This design was run with modified .lib files in place of the original ASAP7 PDK's. Gate delays, capacitances and power were changed (see the excerpt below), so these are not the results of the original ASAP7. The PDK's .lef, .gds and wire RC files are unchanged.

<file path="src/rtl/garage_occupancy_counter_pkg.sv">
// Shared definitions for the garage occupancy counter:
// gate FSM encodings, default count width and a width helper.
package garage_occupancy_counter_pkg;

    typedef enum logic [1:0] {
        GATE_IDLE = 2'd0,
        GATE_OPEN = 2'd1,
        GATE_HOLD = 2'd2
    } gate_state_e;

    localparam int CNT_W_DEF = 6;
    localparam int GATE_IN   = 0;
    localparam int GATE_OUT  = 1;

    // Bits needed to hold values 0..n-1 (at least one bit).
    function automatic int cnt_width(input int n);
        return (n > 1) ? $clog2(n) : 1;
    endfunction

endpackage

</file>
<file path="src/rtl/garage_occupancy_counter_debounce.sv">
// Sensor front end: 2-flop synchroniser, level debounce
// and a one-cycle pulse on each accepted rising level.
module garage_occupancy_counter_debounce
    import garage_occupancy_counter_pkg::*;
#(
    parameter int DEBOUNCE_CYCLES = 4
) (
    input  logic clk,
    input  logic reset,
    input  logic sensor_raw,
    output logic level,
    output logic arrival
);

    localparam int DW = cnt_width(DEBOUNCE_CYCLES);
    localparam logic [DW-1:0] RUN_LAST = DW'(DEBOUNCE_CYCLES - 1);

    logic          sync1_q;
    logic          sync2_q;
    logic          level_q;
    logic          level_d;
    logic          level_prev_q;
    logic [DW-1:0] run_q;
    logic [DW-1:0] run_d;

    // run_q counts consecutive samples that disagree with the accepted level.
    always_comb begin
        level_d = level_q;
        run_d   = '0;
        if (sync2_q != level_q) begin
            if (run_q == RUN_LAST) begin
                level_d = ~level_q;
            end else begin
                run_d = run_q + 1'b1;
            end
        end
    end

    always_ff @(posedge clk) begin
        if (reset) begin
            sync1_q      <= 1'b0;
            sync2_q      <= 1'b0;
            level_q      <= 1'b0;
            level_prev_q <= 1'b0;
            run_q        <= '0;
        end else begin
            sync1_q      <= sensor_raw;
            sync2_q      <= sync1_q;
            level_q      <= level_d;
            level_prev_q <= level_q;
            run_q        <= run_d;
        end
    end

    assign level   = level_q;
    assign arrival = level_q & ~level_prev_q;

endmodule

</file>
<file path="src/rtl/garage_occupancy_counter.sv">
// Garage occupancy counter: debounced entry/exit sensors, per-gate
// barrier FSMs and a saturating car count with full/empty status.
module garage_occupancy_counter
    import garage_occupancy_counter_pkg::*;
#(
    parameter int CNT_W           = CNT_W_DEF,
    parameter int CAPACITY        = 50,
    parameter int DEBOUNCE_CYCLES = 4,
    parameter int GATE_CYCLES     = 8
) (
    input  logic             clk,
    input  logic             reset,
    input  logic             entry_sensor,
    input  logic             exit_sensor,
    output logic [CNT_W-1:0] count,
    output logic             full,
    output logic             empty,
    output logic             gate_in_open,
    output logic             gate_out_open,
    output logic             entry_denied
);

    localparam int TW = cnt_width(GATE_CYCLES);
    localparam logic [TW-1:0]    T_LOAD = TW'(GATE_CYCLES - 1);
    localparam logic [CNT_W-1:0] CAP    = CNT_W'(CAPACITY);

    logic [1:0]       sens_raw;
    logic [1:0]       db_lvl;
    logic [1:0]       db_arr;
    logic [1:0]       start;
    logic [1:0]       gate_go;
    logic             in_acc;
    logic             out_acc;

    gate_state_e      state_q [2];
    gate_state_e      state_d [2];
    logic [TW-1:0]    timer_q [2];
    logic [TW-1:0]    timer_d [2];

    logic [CNT_W-1:0] count_q;
    logic [CNT_W-1:0] count_d;
    logic             full_q;
    logic             full_d;
    logic             empty_q;
    logic             empty_d;
    logic             deny_q;
    logic             deny_d;

    assign sens_raw = {exit_sensor, entry_sensor};

    for (genvar s = 0; s < 2; s++) begin : g_sensor
        garage_occupancy_counter_debounce #(
            .DEBOUNCE_CYCLES(DEBOUNCE_CYCLES)
        ) u_db (
            .clk       (clk),
            .reset     (reset),
            .sensor_raw(sens_raw[s]),
            .level     (db_lvl[s]),
            .arrival   (db_arr[s])
        );
    end

    // A same-cycle exit frees the slot the entering car needs.
    always_comb begin
        start[GATE_IN]  = db_arr[GATE_IN]  && (state_q[GATE_IN]  == GATE_IDLE);
        start[GATE_OUT] = db_arr[GATE_OUT] && (state_q[GATE_OUT] == GATE_IDLE);
        out_acc = start[GATE_OUT] && (count_q != '0);
        in_acc  = start[GATE_IN] && ((count_q < CAP) || out_acc);
        deny_d  = start[GATE_IN] && !in_acc;
        gate_go = {start[GATE_OUT], in_acc};
        count_d = count_q;
        if (in_acc && !out_acc) begin
            count_d = count_q + 1'b1;
        end else if (out_acc && !in_acc) begin
            count_d = count_q - 1'b1;
        end
        full_d  = (count_d == CAP);
        empty_d = (count_d == '0);
    end

    for (genvar g = 0; g < 2; g++) begin : g_gate
        always_comb begin
            state_d[g] = state_q[g];
            timer_d[g] = timer_q[g];
            unique case (state_q[g])
                GATE_IDLE: begin
                    if (gate_go[g]) begin
                        state_d[g] = GATE_OPEN;
                        timer_d[g] = T_LOAD;
                    end
                end
                GATE_OPEN: begin
                    if (timer_q[g] == '0) begin
                        state_d[g] = db_lvl[g] ? GATE_HOLD : GATE_IDLE;
                    end else begin
                        timer_d[g] = timer_q[g] - 1'b1;
                    end
                end
                GATE_HOLD: begin
                    if (!db_lvl[g]) begin
                        state_d[g] = GATE_IDLE;
                    end
                end
                default: begin
                    state_d[g] = GATE_IDLE;
                    timer_d[g] = '0;
                end
            endcase
        end

        always_ff @(posedge clk) begin
            if (reset) begin
                state_q[g] <= GATE_IDLE;
                timer_q[g] <= '0;
            end else begin
                state_q[g] <= state_d[g];
                timer_q[g] <= timer_d[g];
            end
        end
    end

    always_ff @(posedge clk) begin
        if (reset) begin
            count_q <= '0;
            full_q  <= 1'b0;
            empty_q <= 1'b1;
            deny_q  <= 1'b0;
        end else begin
            count_q <= count_d;
            full_q  <= full_d;
            empty_q <= empty_d;
            deny_q  <= deny_d;
        end
    end

    assign count         = count_q;
    assign full          = full_q;
    assign empty         = empty_q;
    assign entry_denied  = deny_q;
    assign gate_in_open  = (state_q[GATE_IN]  != GATE_IDLE);
    assign gate_out_open = (state_q[GATE_OUT] != GATE_IDLE);

endmodule

</file>
<file path="config.mk">
export PLATFORM = asap7
export DESIGN_NAME = garage_occupancy_counter
export DESIGN_NICKNAME = d
export VERILOG_FILES = /design/src/rtl/garage_occupancy_counter_pkg.sv /design/src/rtl/garage_occupancy_counter_debounce.sv /design/src/rtl/garage_occupancy_counter.sv
export SDC_FILE = /design/constraint.sdc
export NUM_CORES = 1
export LEC_CHECK = 0
export BC_NLDM_LIB_FILES = /design/modified/asap7sc7p5t_AO_RVT_FF_nldm_211120.lib /design/modified/asap7sc7p5t_INVBUF_RVT_FF_nldm_220122.lib /design/modified/asap7sc7p5t_OA_RVT_FF_nldm_211120.lib /design/modified/asap7sc7p5t_SIMPLE_RVT_FF_nldm_211120.lib /design/modified/asap7sc7p5t_SEQ_RVT_FF_nldm_220123.lib
export BUFFER_PORTS_ARGS = -buffer_cell BUFx2_ASAP7_75t_R
export CORE_MARGIN = 1
export CORE_UTILIZATION = 53
export CORNER = BC
export DETAILED_ROUTE_END_ITERATION = 8
export PLACE_DENSITY = 0.77
export SKIP_LAST_GASP = 1
export SLEW_MARGIN = 10
export SYNTH_ARGS = -nofsm -noshare
export SYNTH_HDL_FRONTEND = slang
export SYNTH_SLANG_ARGS = --single-unit
export TNS_END_PERCENT = 10
</file>
<file path="constraint.sdc">
# times in ps, capacitances in fF
create_clock -name clk -period 260 [get_ports clk]
set_clock_uncertainty 10 [all_clocks]
set_input_delay 13 -clock clk [delete_from_list [all_inputs] [get_ports clk]]
set_output_delay 13 -clock clk [all_outputs]
set_load 0.5 [all_outputs]
</file>
<file path="asap7_excerpts/config.mk">
# Some lines of asap7/config.mk
# The design's config.mk overrides what is set with ?=.
export DONT_USE_CELLS          = *x1p*_ASAP7* *xp*_ASAP7*
export DONT_USE_CELLS          += SDF* ICG*
export IO_PLACER_H             ?= M4
export IO_PLACER_V             ?= M5
export MIN_ROUTING_LAYER       ?= M2
export MIN_CLK_ROUTING_LAYER   ?= M4
export MAX_ROUTING_LAYER       ?= M7
</file>
<file path="asap7_excerpts/tech.lef">
# Some lines of asap7/lef/asap7_tech_1x_201209.lef
LAYER M2
  TYPE ROUTING ;
  DIRECTION HORIZONTAL ;
  WIDTH 0.018 ;
  PITCH 0.045 0.036 ;
END M2
LAYER M3
  TYPE ROUTING ;
  DIRECTION VERTICAL ;
  PITCH 0.036 ;
  WIDTH 0.018 ;
END M3
LAYER M4
  TYPE ROUTING ;
  DIRECTION HORIZONTAL ;
  PITCH 0.048 ;
  WIDTH 0.024 ;
END M4
LAYER M5
  TYPE ROUTING ;
  DIRECTION VERTICAL ;
  PITCH 0.048 ;
  WIDTH 0.024 ;
END M5
LAYER M6
  TYPE ROUTING ;
  DIRECTION HORIZONTAL ;
  PITCH 0.064 ;
  WIDTH 0.032 ;
END M6
LAYER M7
  TYPE ROUTING ;
  DIRECTION VERTICAL ;
  PITCH 0.064 ;
  WIDTH 0.032 ;
  TYPE ROUTING ;
  DIRECTION VERTICAL ;
END M7
# Some lines of asap7/lef/asap7sc7p5t_28_R_1x_220121a.lef
SITE asap7sc7p5t
  CLASS CORE ;
  SIZE 0.054 BY 0.270 ;
END asap7sc7p5t
</file>
<file path="asap7_excerpts/setRC.tcl">
# Some lines of asap7/setRC.tcl
# Resistance in kohm and capacitance in fF, per um of wire. Final timing uses extracted values instead.
set_layer_rc -layer M2 -resistance 4.62311E-02 -capacitance 1.84542E-01
set_layer_rc -layer M3 -resistance 3.63251E-02 -capacitance 1.53955E-01
set_layer_rc -layer M4 -resistance 2.03083E-02 -capacitance 1.89434E-01
set_layer_rc -layer M5 -resistance 1.93005E-02 -capacitance 1.71593E-01
set_layer_rc -layer M6 -resistance 1.18619E-02 -capacitance 1.76146E-01
set_layer_rc -layer M7 -resistance 1.25311E-02 -capacitance 1.47030E-01
set_wire_rc -signal -resistance 3.23151E-02 -capacitance 1.73323E-01
set_wire_rc -clock -resistance 5.13971E-02 -capacitance 1.44549E-01
</file>
<file path="asap7_excerpts/modified/cells.lib">
/* modified .lib (not the original values) */
/* Excerpt of the modified library that the flow read. Cells: for some kinds of gate, the type with
   the most instances after synthesis (run 1). It also covers part of the worst setup path after
   layout (run 1). Delay tables are given for some arcs of that path, cut to the rows and columns
   near its slews and loads. Of an arc's conditions, only those that set its delay on the path are
   kept. The other tables are samples, cut to their first index points. All files have the units and
   conditions of the first. Other cells, attributes and tables are omitted. */
/* /design/modified/asap7sc7p5t_AO_RVT_FF_nldm_211120.lib (modified) */
library (asap7sc7p5t_AO_RVT_FF_nldm_211120) {
  delay_model : table_lookup;
  capacitive_load_unit (1,ff);
  leakage_power_unit : "1pW";
  time_unit : "1ps";
  voltage_unit : "1V";
  input_threshold_pct_fall : 50;
  input_threshold_pct_rise : 50;
  nom_voltage : 0.77;
  output_threshold_pct_fall : 50;
  output_threshold_pct_rise : 50;
  slew_lower_threshold_pct_fall : 10;
  slew_lower_threshold_pct_rise : 10;
  slew_upper_threshold_pct_fall : 90;
  slew_upper_threshold_pct_rise : 90;
  lu_table_template (delay_template_7x7_x1) {
    variable_1 : input_net_transition;
    variable_2 : total_output_net_capacitance;
  }
  power_lut_template (power_template_7x7_x1) {
    variable_1 : input_transition_time;
    variable_2 : total_output_net_capacitance;
  }
  cell (AO21x1_ASAP7_75t_R) {
    area : 0.08748;
    leakage_power () {
      value : 72.1733;
    }
    pin (Y) {
      direction : output;
      function : "(A1 * A2) + (B)";
      timing () {
        related_pin : "B";
        timing_sense : positive_unate;
        timing_type : combinational;
        when : "(!A1 * A2)";
        cell_rise (delay_template_7x7_x1) {
          index_1 ("5, 10, 20, 40");
          index_2 ("0.72, 1.44");
          values ( \
            "9.3087, 11.2299", \
            "10.6486, 12.5446", \
            "12.558, 14.4931", \
            "15.1154, 17.059" \
          );
        }
      }
      internal_power () {
        related_pin : "B";
        when : "(!A1 * !A2)";
        rise_power (power_template_7x7_x1) {
          index_1 ("5, 10, 20");
          index_2 ("0.72, 1.44, 2.88");
          values ( \
            "0.110861, 0.116076, 0.120599", \
            "0.105538, 0.10983, 0.114511", \
            "0.102421, 0.106311, 0.111255" \
          );
        }
      }
    }
    pin (A1) {
      direction : input;
      capacitance : 0.533207;
      rise_capacitance : 0.533207;
      fall_capacitance : 0.525973;
    }
    pin (A2) {
      direction : input;
      capacitance : 0.545389;
      rise_capacitance : 0.545389;
      fall_capacitance : 0.545241;
    }
    pin (B) {
      direction : input;
      capacitance : 0.545638;
      rise_capacitance : 0.539063;
      fall_capacitance : 0.545638;
    }
  }
}
/* /design/modified/asap7sc7p5t_INVBUF_RVT_FF_nldm_220122.lib (modified) */
library (asap7sc7p5t_INVBUF_RVT_FF_nldm_211120) {
  lu_table_template (delay_template_7x7_x1) {
    variable_1 : input_net_transition;
    variable_2 : total_output_net_capacitance;
  }
  cell (BUFx2_ASAP7_75t_R) {
    area : 0.0729;
    leakage_power () {
      value : 76.5412;
    }
    pin (Y) {
      direction : output;
      function : "A";
      timing () {
        related_pin : "A";
        timing_sense : positive_unate;
        timing_type : combinational;
        cell_rise (delay_template_7x7_x1) {
          index_1 ("5, 10, 20");
          index_2 ("1.44, 2.88, 5.76");
          values ( \
            "18.0945, 21.3556, 27.1381", \
            "20.2687, 23.5215, 29.3076", \
            "24.1219, 27.3543, 33.1257" \
          );
        }
      }
    }
    pin (A) {
      direction : input;
      capacitance : 0.68091;
      rise_capacitance : 0.68091;
      fall_capacitance : 0.680513;
    }
  }
  cell (INVx1_ASAP7_75t_R) {
    area : 0.04374;
    leakage_power () {
      value : 21.2005;
    }
    pin (Y) {
      direction : output;
      function : "!A";
      timing () {
        related_pin : "A";
        timing_sense : negative_unate;
        timing_type : combinational;
        cell_rise (delay_template_7x7_x1) {
          index_1 ("5, 10");
          index_2 ("0.72, 1.44, 2.88");
          values ( \
            "5.45694, 7.53187, 11.5949", \
            "7.00985, 9.29875, 13.3435" \
          );
        }
      }
    }
    pin (A) {
      direction : input;
      capacitance : 0.608507;
      rise_capacitance : 0.608473;
      fall_capacitance : 0.608507;
    }
  }
}
/* /design/modified/asap7sc7p5t_OA_RVT_FF_nldm_211120.lib (modified) */
library (asap7sc7p5t_OA_RVT_FF_nldm_211120) {
  lu_table_template (delay_template_7x7_x1) {
    variable_1 : input_net_transition;
    variable_2 : total_output_net_capacitance;
  }
  cell (OA211x2_ASAP7_75t_R) {
    area : 0.11664;
    leakage_power () {
      value : 117.561;
    }
    pin (Y) {
      direction : output;
      function : "(A1 * B * C) + (A2 * B * C)";
      timing () {
        related_pin : "B";
        timing_sense : positive_unate;
        timing_type : combinational;
        when : "(A1 * A2 * C)";
        cell_fall (delay_template_7x7_x1) {
          index_1 ("20, 40");
          index_2 ("1.44, 2.88");
          values ( \
            "49.6628, 54.3855", \
            "61.0774, 65.7471" \
          );
        }
      }
    }
    pin (A1) {
      direction : input;
      capacitance : 0.573636;
      rise_capacitance : 0.568837;
      fall_capacitance : 0.573636;
    }
    pin (A2) {
      direction : input;
      capacitance : 0.604644;
      rise_capacitance : 0.604271;
      fall_capacitance : 0.604644;
    }
    pin (B) {
      direction : input;
      capacitance : 0.463238;
      rise_capacitance : 0.463238;
      fall_capacitance : 0.456108;
    }
    pin (C) {
      direction : input;
      capacitance : 0.474097;
      rise_capacitance : 0.474097;
      fall_capacitance : 0.465491;
    }
  }
}
/* /design/modified/asap7sc7p5t_SIMPLE_RVT_FF_nldm_211120.lib (modified) */
library (asap7sc7p5t_SIMPLE_RVT_FF_nldm_250407) {
  lu_table_template (delay_template_7x7) {
    variable_1 : input_net_transition;
    variable_2 : total_output_net_capacitance;
  }
  power_lut_template (power_template_7x7) {
    variable_1 : input_transition_time;
    variable_2 : total_output_net_capacitance;
  }
  cell (AND3x1_ASAP7_75t_R) {
    area : 0.08748;
    cell_leakage_power : 80.6029;
    leakage_power () {
      value : 80.6029;
    }
    pin (Y) {
      direction : output;
      function : "(A * B * C)";
    }
    pin (A) {
      direction : input;
      capacitance : 0.666388;
      rise_capacitance : 0.66547;
      fall_capacitance : 0.666388;
    }
    pin (B) {
      direction : input;
      capacitance : 0.624696;
      rise_capacitance : 0.624696;
      fall_capacitance : 0.613302;
    }
    pin (C) {
      direction : input;
      capacitance : 0.658325;
      rise_capacitance : 0.658325;
      fall_capacitance : 0.646148;
    }
  }
  cell (AND3x2_ASAP7_75t_R) {
    area : 0.10206;
    pin (Y) {
      direction : output;
      function : "(A * B * C)";
      timing () {
        related_pin : "B";
        timing_sense : positive_unate;
        timing_type : combinational;
        cell_fall (delay_template_7x7) {
          index_1 ("20, 40, 80");
          index_2 ("1.44, 2.88");
          values ( \
            "20.2882, 22.785", \
            "25.4536, 28.0786", \
            "32.4815, 35.3243" \
          );
        }
      }
    }
    pin (A) {
      direction : input;
      capacitance : 0.667209;
      rise_capacitance : 0.66633;
      fall_capacitance : 0.667209;
    }
    pin (B) {
      direction : input;
      capacitance : 0.624582;
      rise_capacitance : 0.624582;
      fall_capacitance : 0.613377;
    }
    pin (C) {
      direction : input;
      capacitance : 0.658428;
      rise_capacitance : 0.658428;
      fall_capacitance : 0.64635;
    }
  }
  cell (NAND2x1_ASAP7_75t_R) {
    area : 0.08748;
    cell_leakage_power : 54.0369;
    leakage_power () {
      value : 54.0369;
    }
    pin (Y) {
      direction : output;
      function : "(!A) + (!B)";
      timing () {
        related_pin : "A";
        timing_sense : negative_unate;
        timing_type : combinational;
        cell_rise (delay_template_7x7) {
          index_1 ("5, 10, 20");
          index_2 ("0.72, 1.44");
          values ( \
            "9.22838, 11.6111", \
            "11.1788, 13.5758", \
            "14.6302, 17.4822" \
          );
        }
      }
    }
    pin (A) {
      direction : input;
      capacitance : 0.884764;
      rise_capacitance : 0.884764;
      fall_capacitance : 0.857154;
    }
    pin (B) {
      direction : input;
      capacitance : 0.886051;
      rise_capacitance : 0.884731;
      fall_capacitance : 0.886051;
    }
  }
  cell (NOR2x1_ASAP7_75t_R) {
    area : 0.08748;
    cell_leakage_power : 60.0935;
    leakage_power () {
      value : 60.0935;
    }
    pin (Y) {
      direction : output;
      function : "(!A * !B)";
      timing () {
        related_pin : "A";
        timing_sense : negative_unate;
        timing_type : combinational;
        cell_rise (delay_template_7x7) {
          index_1 ("5, 10, 20, 40");
          index_2 ("0.72, 1.44");
          values ( \
            "10.2966, 13.1634", \
            "12.1461, 15.1044", \
            "14.5289, 18.0559", \
            "17.731, 22.0709" \
          );
        }
      }
      internal_power () {
        related_pin : "B";
        rise_power (power_template_7x7) {
          index_1 ("5, 10");
          index_2 ("0.72, 1.44, 2.88");
          values ( \
            "0.553638, 0.566433, 0.576723", \
            "0.539413, 0.550023, 0.564006" \
          );
        }
      }
    }
    pin (A) {
      direction : input;
      capacitance : 0.99139;
      rise_capacitance : 0.958003;
      fall_capacitance : 0.99139;
    }
    pin (B) {
      direction : input;
      capacitance : 1.00481;
      rise_capacitance : 1.00481;
      fall_capacitance : 1.00303;
    }
  }
  cell (OR3x1_ASAP7_75t_R) {
    area : 0.08748;
    cell_leakage_power : 66.2541;
    leakage_power () {
      value : 66.2541;
    }
    pin (Y) {
      direction : output;
      function : "(A) + (B) + (C)";
      timing () {
        related_pin : "A";
        timing_sense : positive_unate;
        timing_type : combinational;
        cell_fall (delay_template_7x7) {
          index_1 ("5, 10");
          index_2 ("1.44, 2.88");
          values ( \
            "31.8734, 38.4657", \
            "33.7674, 40.3698" \
          );
        }
      }
    }
    pin (A) {
      direction : input;
      capacitance : 0.588326;
      rise_capacitance : 0.588326;
      fall_capacitance : 0.58722;
    }
    pin (B) {
      direction : input;
      capacitance : 0.551868;
      rise_capacitance : 0.541314;
      fall_capacitance : 0.551868;
    }
    pin (C) {
      direction : input;
      capacitance : 0.581641;
      rise_capacitance : 0.569847;
      fall_capacitance : 0.581641;
    }
  }
  cell (XOR2x2_ASAP7_75t_R) {
    area : 0.16038;
    cell_leakage_power : 108.827;
    leakage_power () {
      value : 108.827;
    }
    pin (Y) {
      direction : output;
      function : "(A * !B) + (!A * B)";
      timing () {
        related_pin : "A";
        timing_sense : non_unate;
        timing_type : combinational;
        cell_rise (delay_template_7x7) {
          index_1 ("5, 10");
          index_2 ("1.44, 2.88, 5.76");
          values ( \
            "27.6957, 30.7953, 36.0718", \
            "29.4549, 32.5595, 37.8349" \
          );
        }
      }
    }
    pin (A) {
      direction : input;
      capacitance : 0.816577;
      rise_capacitance : 0.75335;
      fall_capacitance : 0.816577;
    }
    pin (B) {
      direction : input;
      capacitance : 0.887027;
      rise_capacitance : 0.887027;
      fall_capacitance : 0.881664;
    }
  }
}
/* /design/modified/asap7sc7p5t_SEQ_RVT_FF_nldm_220123.lib (modified) */
library (asap7sc7p5t_SEQ_RVT_FF_nldm_220123) {
  lu_table_template (delay_template_7x7) {
    variable_1 : input_net_transition;
    variable_2 : total_output_net_capacitance;
  }
  power_lut_template (passive_power_template_7x1) {
    variable_1 : input_transition_time;
  }
  cell (DFFHQNx1_ASAP7_75t_R) {
    area : 0.2916;
    leakage_power () {
      value : 173.303;
    }
    pin (QN) {
      direction : output;
      function : "IQN";
      timing () {
        related_pin : "CLK";
        timing_sense : non_unate;
        timing_type : rising_edge;
        cell_fall (delay_template_7x7) {
          index_1 ("10, 20, 40");
          index_2 ("1.44, 2.88, 5.76");
          values ( \
            "41.422, 47.8355, 57.6689", \
            "44.4367, 50.8434, 60.6801", \
            "48.7893, 55.1945, 65.031" \
          );
        }
      }
    }
    pin (CLK) {
      direction : input;
      capacitance : 0.417608;
      rise_capacitance : 0.413959;
      fall_capacitance : 0.417608;
      internal_power () {
        when : "(!D * !QN)";
        fall_power (passive_power_template_7x1) {
          index_1 ("5, 10");
          values ( \
            "0.554753, 0.550275" \
          );
        }
      }
    }
    pin (D) {
      direction : input;
      capacitance : 0.49708;
      rise_capacitance : 0.49708;
      fall_capacitance : 0.495405;
    }
    ff (IQN,IQNN) {
      clocked_on : "CLK";
      next_state : "!D";
    }
  }
}
</file>
Results with the modified .lib:
== Cells and area after synthesis (run 1), for the excerpt's cell types ==
{| class="wikitable"
|+ Cells by type
! cell !! count !! total area (µm²)
|-
| DFFHQNx1 || 31 || 9.040
|-
| INVx1 || 23 || 1.006
|-
| NOR2x1 || 15 || 1.312
|-
| AO21x1 || 13 || 1.137
|-
| AND3x1 || 12 || 1.050
|-
| OR3x1 || 7 || 0.612
|-
| OA211x2 || 6 || 0.700
|-
| XOR2x2 || 4 || 0.642
|-
| NAND2x1 || 4 || 0.350
|-
| BUFx2 || 3 || 0.219
|-
| types not in the excerpt (19) || 44 || 5.059
|-
| total || 162 || 21.126
|}

== Slew, load and delay along the final worst setup path (run 1) ==
Extracted parasitics: loads include the wires, and delays are computed at the effective capacitance, not at the whole load.

* Kind: register to register
* Clock arrival at the launching flip-flop: 56.0 ps

{| class="wikitable"
|+ Arcs
! cell !! timing arc !! transitions !! input wire delay (ps) !! input slew (ps) !! load (fF) !! cell delay (ps)
|-
| DFFHQNx1 || CLK->QN || rise->fall || 0.0 || 32.7 || 4.03 || 57.4
|-
| AND3x2 || B->Y || fall->fall || 0.2 || 34.8 || 1.59 || 24.3
|-
| OR3x1 || A->Y || fall->fall || 0.1 || 9.0 || 2.20 || 36.8
|-
| OA211x2 || B->Y || fall->fall || 0.2 || 25.1 || 1.82 || 53.8
|-
| OR2x2 || A->Y || fall->fall || 0.1 || 19.9 || 1.96 || 32.4
|-
| NOR2x1 || A->Y || fall->rise || 0.1 || 14.7 || 0.61 || 12.8
|-
| AO21x1 || B->Y || rise->rise || 0.0 || 15.3 || 1.30 || 13.2
|-
| AND4x1 || C->Y || rise->rise || 0.1 || 10.4 || 0.57 || 25.1
|}

* Arrival time: 312.7 ps
* Data required time: 295.6 ps
* Setup slack: -17.1 ps

Results with the modified .lib:
==> results.json, run 1 <==
{
  "p_sw_uw": 70.95,
  "first_pass_iters": 4,
  "pwr-share-clk_pct": 37.8,
  "syn_area_um2": 21.13,
  "wire_per_inst_um": 1.416,
  "vias_per_cell": 5.875,
  "synth-simple-area-share_pct": 27.33,
  "wl_m4_um": 33,
  "grt_pass1_wl_um": 603,
  "power.density_nw_per_um2": 8938,
  "clkLatencyLatePin_ps": 56,
  "hold_class": "in -> reg",
  "rr_endpoint": "full$_SDFF_PP0_",
  "p_total_uw": 235.6,
  "combPwrFrac_pct": 3.8,
  "hold_viol_final": 0,
  "clkSlewWorstSetupHoldPaths_ps": 33,
  "synth_adder_area_share_pct": 0,
  "ys_warn_count": 1,
  "synth_xor_area_share_pct": 6.970,
  "cts-htree-levels": 2,
  "rows": 23,
  "min-delay-start": "reset",
  "violations": "setup timing",
  "switching_share_pct": 30.11,
  "ys.flop_type": "DFFHQNx1",
  "hold_ws_ps": 6.018,
  "hold_depth": 4,
  "syn_area_per_cell_um2": 0.1304,
  "grt_usage_pct": 7.075,
  "r2r_cells": 7,
  "drc": 0,
  "numPortBuffers": 14,
  "power.leakage_uw": 0.01898,
  "p_seq_share_pct": 58.4,
  "reg2reg_slack_ps": -17,
  "numCtsBuffers": 5,
  "timing.final.crit_period_ps": 277.1,
  "clk_path_buf_depth": 2,
  "worstPathArrival_ps": 313,
  "start_util_pct": 54.31,
  "tritoncts": "done",
  "r2r-start": "count[2]$_SDFF_PP0_",
  "drtIter0Drc": 15,
  "ys_seq_area_share_pct": 42.79,
  "drive_above_1_share_pct": 42.58,
  "synth_cell_type_count": 29,
  "coreArea_um2": 38.90,
  "setup_viol": 6,
  "async_reset_ff_share_pct": 0,
  "timing.final.crit_share_pct": 106.6,
  "syn_inst": 162,
  "status": "complete, but fails checks",
  "cp-end-kind": "flop",
  "fp.dieArea_um2": 69.11,
  "fp.dieH_um": 8.313,
  "gp_congestion": 0.5248,
  "route.m3.wl_um": 191,
  "max_slew_margin_pct": 78.10,
  "path_class": "reg -> reg",
  "crit_fanout": 4,
  "ys_top_cells_by_area": "DFFHQNx1, NOR2x1, AO21x1",
  "yosys.area.top_type": "DFFHQNx1",
  "m2_length_um": 127,
  "hpwl_um": 269.1,
  "synth_comb_area_leader": "simple AND/OR/NAND/NOR gates",
  "postLayoutCoreUtil_pct": 67.77,
  "antennaDiodeCount": 0,
  "ys_ff_latch": 31,
  "gr-total-overflow": 0,
  "startpoint_type": "flop",
  "grt_max_degree": 16,
  "max_freq_mhz": 3609,
  "finalWorstSetupSlack_ps": -17.09,
  "maxCapViolations": 0,
  "intPower_uw": 164.7,
  "routed_wl_um": 361,
  "synth_compound_area_share_pct": 16.15,
  "area_growth_pct": 24.78,
  "via_count": 1498,
  "clock-sinks": 31,
  "antenna_left": 0,
  "worst_ep_required_time_ps": 296,
  "grt_pass1_vias": 1486,
  "worst_pin_slew_ps": 70.09,
  "synth_top_cell_area_share_pct": 42.79,
  "finalMaxSlewViolations": 0,
  "rsz0062_at_grt": "yes",
  "holdPathEnd": "timer_q[0][2]$_SDFFE_PP0P_",
  "num-nets-final": 212,
  "syn_nets": 166,
  "cts-root-buf": "BUFx2",
  "die_w_um": 8.313,
  "boundaryPins": 15,
  "peakVddDrop_mv": 2.825
}
## state kept, by name, indices dropped and copies added (netlist names)
signal,cells
g_sensor.u_db.run_q,4
entry_denied,1
empty,1
g_sensor.u_db.level_prev_q,2
g_sensor.u_db.sync1_q,2
full,1
timer_q,6
count,6
g_sensor.u_db.level,2
state_q,4
g_sensor.u_db.sync2_q,2
## worst max-delay path by stage
stage          cells past startpoint             endpoint  slack [ps]                 from
2_1_floorplan                      8      full$_SDFF_PP0_         -22  count[1]$_SDFF_PP0_
3_3_place_gp                       7  count[3]$_SDFF_PP0_         -15  count[1]$_SDFF_PP0_
3_5_place_dp                       7      full$_SDFF_PP0_         -18  count[1]$_SDFF_PP0_
4_1_cts                            7      full$_SDFF_PP0_         -13  count[2]$_SDFF_PP0_
5_1_grt                            7  count[3]$_SDFF_PP0_         -23  count[1]$_SDFF_PP0_
6_report                           7      full$_SDFF_PP0_         -17  count[2]$_SDFF_PP0_
## logic make-up (layout without fill, tap and decap cells)
family,Yosys count,after routing
xor+xnor,9,9
buf+inv,28,75
compound gates,32,32
simple gates,62,62
flops,31,31
## Yosys cell counts, types with 2 or more instances
| library cell | number |
|---|---|
| NAND2x2 | 2 |
| OA21x2 | 5 |
| OR4x1 | 3 |
| OAI21x1 | 2 |
| OR3x1 | 7 |
| AND3x1 | 12 |
| NAND2x1 | 4 |
| NOR2x1 | 15 |
| DFFHQNx1 | 31 |
| INVx1 | 23 |
| XOR2x2 | 4 |
| BUFx2 | 3 |
| AO21x1 | 13 |
| AOI21x1 | 2 |
| AND4x1 | 4 |
| OA211x2 | 6 |
| XNOR2x2 | 3 |
| XNOR2x1 | 2 |
| AOI211x1 | 2 |
| AND2x2 | 10 |
## cell type report
type,count,area (um2)
clock inverters,3,0.2770
repair buffers,43,3.514
inverters,24,1.064
well taps,46,1.341
fillers,211,12.54
flip-flops and latches,31,9.069
multi-input cells,103,10.73
clock buffers,5,0.3645
## cells in the final DEF (no fill, tap or decap), types with 2 or more instances in the layout
master    count
DFFHQNx1     29
BUFx2        26
INVx1        23
BUFx3        21
NOR2x1       15
AO21x1       13
AND3x1       11
AND2x2       10
OR3x1         7
OA211x2       6
OA21x2        5
AND4x1        4
XOR2x2        4
NAND2x2       3
NAND2x1       3
XNOR2x2       3
OR4x1         3
XNOR2x1       2
AOI21x1       2
OAI21x1       2
AOI211x1      2
INVx4         2
DFFHQNx2      2
## power groups by stage
stage               Sequential [uW]  Combinational (uW)  Clock [uW]
floorplan                       143                5.85           0
global placement                143                6.96           0
detailed placement              143                7.05           0
CTS                             138                8.85        90.6
global route                    138                9.31        96.4
finish                          138                8.92        89.1
## what timing repair did
action,CTS,global route
setup buffers,2,1
setup endpoints to repair,6,7
endpoints found under the hold margin,17,0
hold buffers,7,0
resized for setup,1,0
pin swaps,1,3
## stage by stage
step                      TNS (ps)  cells  setup WS (ps)  cell area (um2)
final                       -66.56    255         -17.09            26.36
after global routing        -98.14    255         -22.74            26.36
after CTS                   -51.16    254         -13.49            26.27
after detailed placement    -68.30    237         -17.84            24.87
after global placement      -55.50    237         -15.44            24.87
after floorplan             -64.91    162         -21.56            21.21
## layer usage
layer | share of wire [%] | global-route usage [%]
M2 | 35 | 12.67
M3 | 53 | 16.32
M4 | 9.1 | 2.927
M5 | 2.2 | 2.306
M6 | 0 | 0
M7 | 0 | 0
## critical path: stages, from the launching register on
cell,delay (ps)
DFFHQNx1,57
AND3x2,24
OR3x1,37
OA211x2,54
OR2x2,32
NOR2x1,13
AO21x1,13
AND4x1,25
(Power assumes the default switching activity.)
==> run 2, diff against run 1 <==
--- a/config.mk
+++ b/config.mk
@@ -16,5 +16,7 @@
 export SLEW_MARGIN = 10
 export SYNTH_ARGS = -nofsm -noshare
 export SYNTH_HDL_FRONTEND = slang
+export SYNTH_HIERARCHICAL = 1
+export SYNTH_MINIMUM_KEEP_SIZE = 0
 export SYNTH_SLANG_ARGS = --single-unit
 export TNS_END_PERCENT = 10
Results with the modified .lib:
==> run 2 against run 1 <==
Against the previous run: the run still ends with setup timing unresolved; first-iteration DRC count increased by 67%; sequential cell count unchanged; sequential power hardly changed; largest cell class unchanged; sequential share of layout area decreased by 2.3 points; via count grew 3.4%; clock power is 11% lower; register-to-register slack improved by 16 ps; wire length rose by 4.2%; count of clock-buffer cells in the layout grew 1; non-clock buffer count grew 6; largest power group unchanged.
==> results.json, run 2 <==
{
  "setup_viol": 2,
  "rsz0062_at_grt": "yes",
  "first_pass_iters": 3,
  "stdcell_count": 267,
  "clkSlewWorstSetupHoldPaths_ps": 26,
  "final_common_cell": "DFFHQNx1",
  "clock-sinks": 31,
  "postLayoutCoreUtil_pct": 66.70,
  "gp_congestion": 0.5094,
  "finalWorstSetupSlack_ps": -0.8708,
  "ys_seq_area_share_pct": 39.59,
  "hpwl_um": 283.9,
  "cts-root-buf": "BUFx2",
  "drive_above_1_share_pct": 44.75,
  "fp.dieH_um": 8.563,
  "drtIter0Drc": 25,
  "hold_viol_final": 0,
  "rows": 24,
  "numCtsBuffers": 5,
  "m2_length_um": 137,
  "hold_ws_ps": 8.530,
  "power.density_nw_per_um2": 8022,
  "worst_pin_slew_ps": 59.36,
  "start_util_pct": 53.93,
  "p_sw_uw": 60.47,
  "max_freq_mhz": 3833,
  "switching_share_pct": 26.69,
  "die_w_um": 8.563,
  "ys_top_cells_by_area": "DFFHQNx1, NOR2x1, AND3x1",
  "tritoncts": "done",
  "worstPathArrival_ps": 295,
  "syn_area_per_cell_um2": 0.1359,
  "seqCellArea_um2": 9.054,
  "synth_cell_type_count": 31,
  "grt_usage_pct": 6.784,
  "status": "complete, but fails checks",
  "combPwrFrac_pct": 4.1,
  "synth_top_cell_area_share_pct": 39.59,
  "syn_area_um2": 22.83,
  "yosysMostFrequentCell": "DFFHQNx1",
  "numPortBuffers": 14,
  "crit_fanout": 7,
  "startpoint_type": "flop",
  "synthTopCellsByCount": "DFFHQNx1, INVx1, NOR2x1",
  "async_reset_ff_share_pct": 0,
  "area_growth_pct": 23.69,
  "yosys.area.top_type": "DFFHQNx1",
  "ys_warn_count": 34,
  "wl_m4_um": 25,
  "route.m3.wl_um": 205,
  "boundaryPins": 15,
  "intPower_uw": 166.1,
  "cp-end-kind": "flop",
  "via_count": 1549,
  "vias_per_cell": 5.801,
  "p_seq_share_pct": 60.8,
  "cts-htree-levels": 2,
  "timing.final.crit_share_pct": 100.3,
  "num-nets-final": 222,
  "power.leakage_uw": 0.02038,
  "pwr-share-clk_pct": 35.1,
  "dp.cells": 247,
  "gr-total-overflow": 0,
  "grt_pass1_vias": 1534,
  "max_slew_margin_pct": 81.45,
  "ys_ff_latch": 31,
  "wire_per_inst_um": 1.408,
  "grt_max_degree": 17,
  "peakVddDrop_mv": 1.802,
  "clkLatencyLatePin_ps": 53,
  "fp.dieArea_um2": 73.33,
  "maxCapViolations": 0,
  "violations": "setup timing",
  "timing.final.crit_period_ps": 260.9,
  "antennaDiodeCount": 0,
  "hold_class": "in -> reg",
  "ys.flop_type": "DFFHQNx1",
  "syn_inst": 168,
  "worst_ep_required_time_ps": 294,
  "finalMaxSlewViolations": 0,
  "final_cell_mix": "DFFHQNx1, BUFx3, BUFx2",
  "coreArea_um2": 42.34,
  "path_class": "reg -> reg",
  "clk_path_buf_depth": 2,
  "routed_wl_um": 376,
  "fillers": 243,
  "antenna_left": 0,
  "multiInputGateArea_um2": 12.33,
  "grt_pass1_wl_um": 649,
  "drc": 0,
  "syn_nets": 172
}
[run 2: changes by cell type in the layout (fill, tap and decap cells not counted), sizes merged, moves of 2 or more]
cell   delta
NAND3     +3
AOI21     +5
AND3      +5
OR3       -2
BUF       +7
AO21      -2
INV       -5
[run 2: worst paths after layout]
path / slack (ps) / cells after the start / from / end
worst max-delay path: -0.9 / 6 / count[3]$_SDFF_PP0_ / full$_SDFF_PP0_
worst min-delay path: 9 / 4 / reset / timer_q[0][2]$_SDFFE_PP0P_
worst max register to register: -0.9 / 6 / count[3]$_SDFF_PP0_ / full$_SDFF_PP0_
worst min register to register: 32 / 1 / g_sensor[1].u_db/sync1_q$_SDFF_PP0_ / g_sensor[1].u_db/sync2_q$_SDFF_PP0_
[run 2: stage by stage]
stage                     power, uW  setup TNS [ps]  setup WS (ps)  instance area, um2
after floorplan               148.4          -53.31         -22.54               22.83
after CTS                     228.2          -2.268         -2.148               27.99
final                         226.6          -1.332        -0.8708               28.24
after global placement        150.5          -6.251         -4.332               26.54
after global routing          234.4          -12.35         -6.688               28.24
after detailed placement      150.8          -14.26         -8.189               26.54
[run 2: worst max-delay path: stages, from the launching register on]
cell	delay [ps]
DFFHQNx2	61
AND3x1	21
OR3x2	43
NAND3x1	23
OA211x2	36
OR3x1	26
AND4x2	31
[run 2: layout make-up]
type | instances | area share [%]
multi-input combinational | 111 | 43.68
sequential | 31 | 32.06
timing repair buffer | 49 | 14.09
tap | 48 | 4.956
inverter | 20 | 3.201
clock buffer | 6 | 1.704
clock inverter | 2 | 0.3098
[run 2: what timing repair did]
action	in CTS	in global routing
hold endpoints to repair	21	0
resized for setup	2	2
hold buffers	7	0
setup endpoints to repair	3	3
pin swaps	5	9
setup buffers	3	2
[run 2: power by group through the flow]
stage,Sequential (uW),Clock (uW),Combinational [uW]
finish,138,79.5,9.28
global route,138,86.7,9.74
CTS,138,81.2,9.29
detailed placement,143,0,7.49
global placement,143,0,7.28
floorplan,143,0,5.21
[run 2: kinds of logic (layout without fill, tap and decap cells)]
group,after synthesis,after routing,share of synthesized area (%)
flops,31,31,39.59
xor+xnor,9,9,6.577
compound gates,37,37,18.71
buf+inv,26,77,7.088
simple gates,65,65,28.03
[run 2: routing by layer]
layer  up-vias  share of wire [%]  global-route usage [%]
M6           0                  0                       0
M3          50                 55                   14.81
M2         830                 36                   12.90
M1         660                  -                       -
M5           0                1.9                   2.069
M7           -                  0                       0
M4           9                6.6                   2.907
==> run 3, diff against run 2 <==
--- a/config.mk
+++ b/config.mk
@@ -8,10 +8,10 @@
 export BC_NLDM_LIB_FILES = /design/modified/asap7sc7p5t_AO_RVT_FF_nldm_211120.lib /design/modified/asap7sc7p5t_INVBUF_RVT_FF_nldm_220122.lib /design/modified/asap7sc7p5t_OA_RVT_FF_nldm_211120.lib /design/modified/asap7sc7p5t_SIMPLE_RVT_FF_nldm_211120.lib /design/modified/asap7sc7p5t_SEQ_RVT_FF_nldm_220123.lib
 export BUFFER_PORTS_ARGS = -buffer_cell BUFx2_ASAP7_75t_R
 export CORE_MARGIN = 1
-export CORE_UTILIZATION = 53
+export CORE_UTILIZATION = 55
 export CORNER = BC
 export DETAILED_ROUTE_END_ITERATION = 8
-export PLACE_DENSITY = 0.77
+export PLACE_DENSITY = 0.76
 export SKIP_LAST_GASP = 1
 export SLEW_MARGIN = 10
 export SYNTH_ARGS = -nofsm -noshare
==> constraint.sdc (replaced) <==
# times in ps, capacitances in fF
create_clock -name clk -period 325 [get_ports clk]
set_clock_uncertainty 10 [all_clocks]
set_input_delay 16.25 -clock clk [delete_from_list [all_inputs] [get_ports clk]]
set_output_delay 16.25 -clock clk [all_outputs]
set_load 0.5 [all_outputs]
Results with the modified .lib:
==> run 3 against run 2 <==
Against the previous run: the flow now finishes without violations; count of clock-buffer cells in the layout unchanged; register-to-register slack better by 38 ps; combinational power shrank 19%; design area shrank 8.4%; sequential cell count is the same; total power down 16%.
==> results.json, run 3 (synthesized netlist as in run 2, its figures left out) <==
{
  "stdcell_area_um2": 25.86,
  "status": "finished, final reports clean",
  "max_freq_mhz": 3468,
  "hpwl_um": 246.3,
  "antenna_left": 0,
  "gp_congestion": 0.4857,
  "routed_wl_um": 338,
  "coreArea_um2": 39.57,
  "grt_usage_pct": 6.459,
  "max_slew_margin_pct": 77.40,
  "cp-end-kind": "flop",
  "numPortBuffers": 14,
  "stdcell_count": 240,
  "timing.final.crit_share_pct": 88.71,
  "gr-total-overflow": 0,
  "drtIter0Drc": 16,
  "p_total_uw": 189.2,
  "fp.dieH_um": 8.443,
  "vias_per_cell": 6.079,
  "drive_above_1_share_pct": 37.63,
  "postLayoutCoreUtil_pct": 65.36,
  "first_pass_iters": 3,
  "drc": 0,
  "clk_path_buf_depth": 2,
  "grt_max_degree": 16,
  "cts-root-buf": "BUFx2",
  "reg2reg_slack_ps": 37,
  "peakVddDrop_mv": 2.296,
  "grt_pass1_wl_um": 564,
  "start_util_pct": 57.70,
  "tritoncts": "done",
  "num-nets-final": 197,
  "via_count": 1459,
  "grt_pass1_vias": 1349,
  "maxCapViolations": 0,
  "hold_viol_final": 0,
  "clock-sinks": 31,
  "power.density_nw_per_um2": 7314,
  "clkLatencyLatePin_ps": 55,
  "path_class": "reg -> reg",
  "rsz0062_at_grt": "no",
  "final_common_cell": "DFFHQNx1",
  "place_area_um2": 24.55,
  "crit_path_top_delay_cell": "DFFHQNx1",
  "crit_fanout": 9,
  "finalMaxSlewViolations": 0,
  "numCtsBuffers": 5,
  "timing.final.crit_period_ps": 288.3,
  "postCtsResizedCells": 0,
  "power.leakage_uw": 0.01693,
  "rows": 23,
  "final.setup.tns_ps": 0,
  "wire_per_inst_um": 1.408,
  "die_w_um": 8.443,
  "worst_pin_slew_ps": 72.31,
  "area_growth_pct": 13.28,
  "final_cell_mix": "DFFHQNx1, BUFx2, INVx1",
  "worstPathArrival_ps": 323,
  "setup_viol": 0,
  "cpPeakStageDelay_ps": 56,
  "fp.dieArea_um2": 71.28,
  "boundaryPins": 15,
  "crit_chain": "INVx1 > AND2x2 > AND3x2 > OR4x1 > NOR2x1 > OR3x1 > AOI21x1 > AND4x2",
  "clkSlewWorstSetupHoldPaths_ps": 30,
  "hold_class": "in -> reg",
  "worst_ep_required_time_ps": 359,
  "startpoint_type": "flop",
  "fillers": 201,
  "dp.cells": 223,
  "antennaDiodeCount": 0,
  "cts-htree-levels": 2
}
-- run 3: cell type report --
type,instances,area (um2),share of cell area [%]
inverters,20,0.8894,3.439
clock inverters,2,0.1750,0.6764
repair buffers,24,1.764,6.821
clock buffers,6,0.4811,1.860
flip-flops and latches,31,9.040,34.95
well taps,46,1.341,5.186
multi-input cells,111,12.17,47.07
-- run 3: worst max-delay path: cells and delay by family, from the launching register on --
kind	cells	cell delay, ps
AO/OA/AOI/OAI	1	11
buffers and inverters	1	15
flip-flops	1	56
AND/OR/NAND/NOR	6	184
-- run 3: metrics by stage --
step | setup slack (ps) | hold WS, ps
floorplan | 42.46 | -0.1769
global route | 27.41 | 15.78
finish | 36.68 | 14.70
CTS | 36.92 | 0.7509
global placement | 43.63 | 25.98
detailed placement | 39.35 | 25.93
-- run 3: what timing repair did --
item | CTS | global route
hold buffers | 8 | 1
endpoints found under the hold margin | 16 | 1
setup buffers | 0 | 0
-- run 3: worst paths after layout --
check | start | to | cells after the start
max | g_sensor[0].u_db/level$_SDFFE_PP0P_ | full$_SDFF_PP0_ | 8
max reg2reg | g_sensor[0].u_db/level$_SDFFE_PP0P_ | full$_SDFF_PP0_ | 8
min | reset | timer_q[1][2]$_SDFFE_PP0P_ | 4
min reg2reg | g_sensor[0].u_db/sync1_q$_SDFF_PP0_ | g_sensor[0].u_db/sync2_q$_SDFF_PP0_ | 1
-- run 3: where the power goes --
group | internal (uW) | total [uW] | switching (uW)
combinational | 3.25 | 7.55 | 4.28
sequential | 109 | 110 | 1.00
clock | 22.4 | 71.3 | 49.0
-- run 3: per-layer routing --
| metal | global-route usage [%] | wire (um) | vias to the layer above |
|---|---|---|---|
| M7 | 0 | 0 | - |
| M5 | 2.457 | 8 | 0 |
| M1 | - | - | 612 |
| M6 | 0 | 0 | 0 |
| M2 | 12.07 | 123 | 776 |
| M4 | 2.881 | 25 | 15 |
| M3 | 14.03 | 180 | 56 |
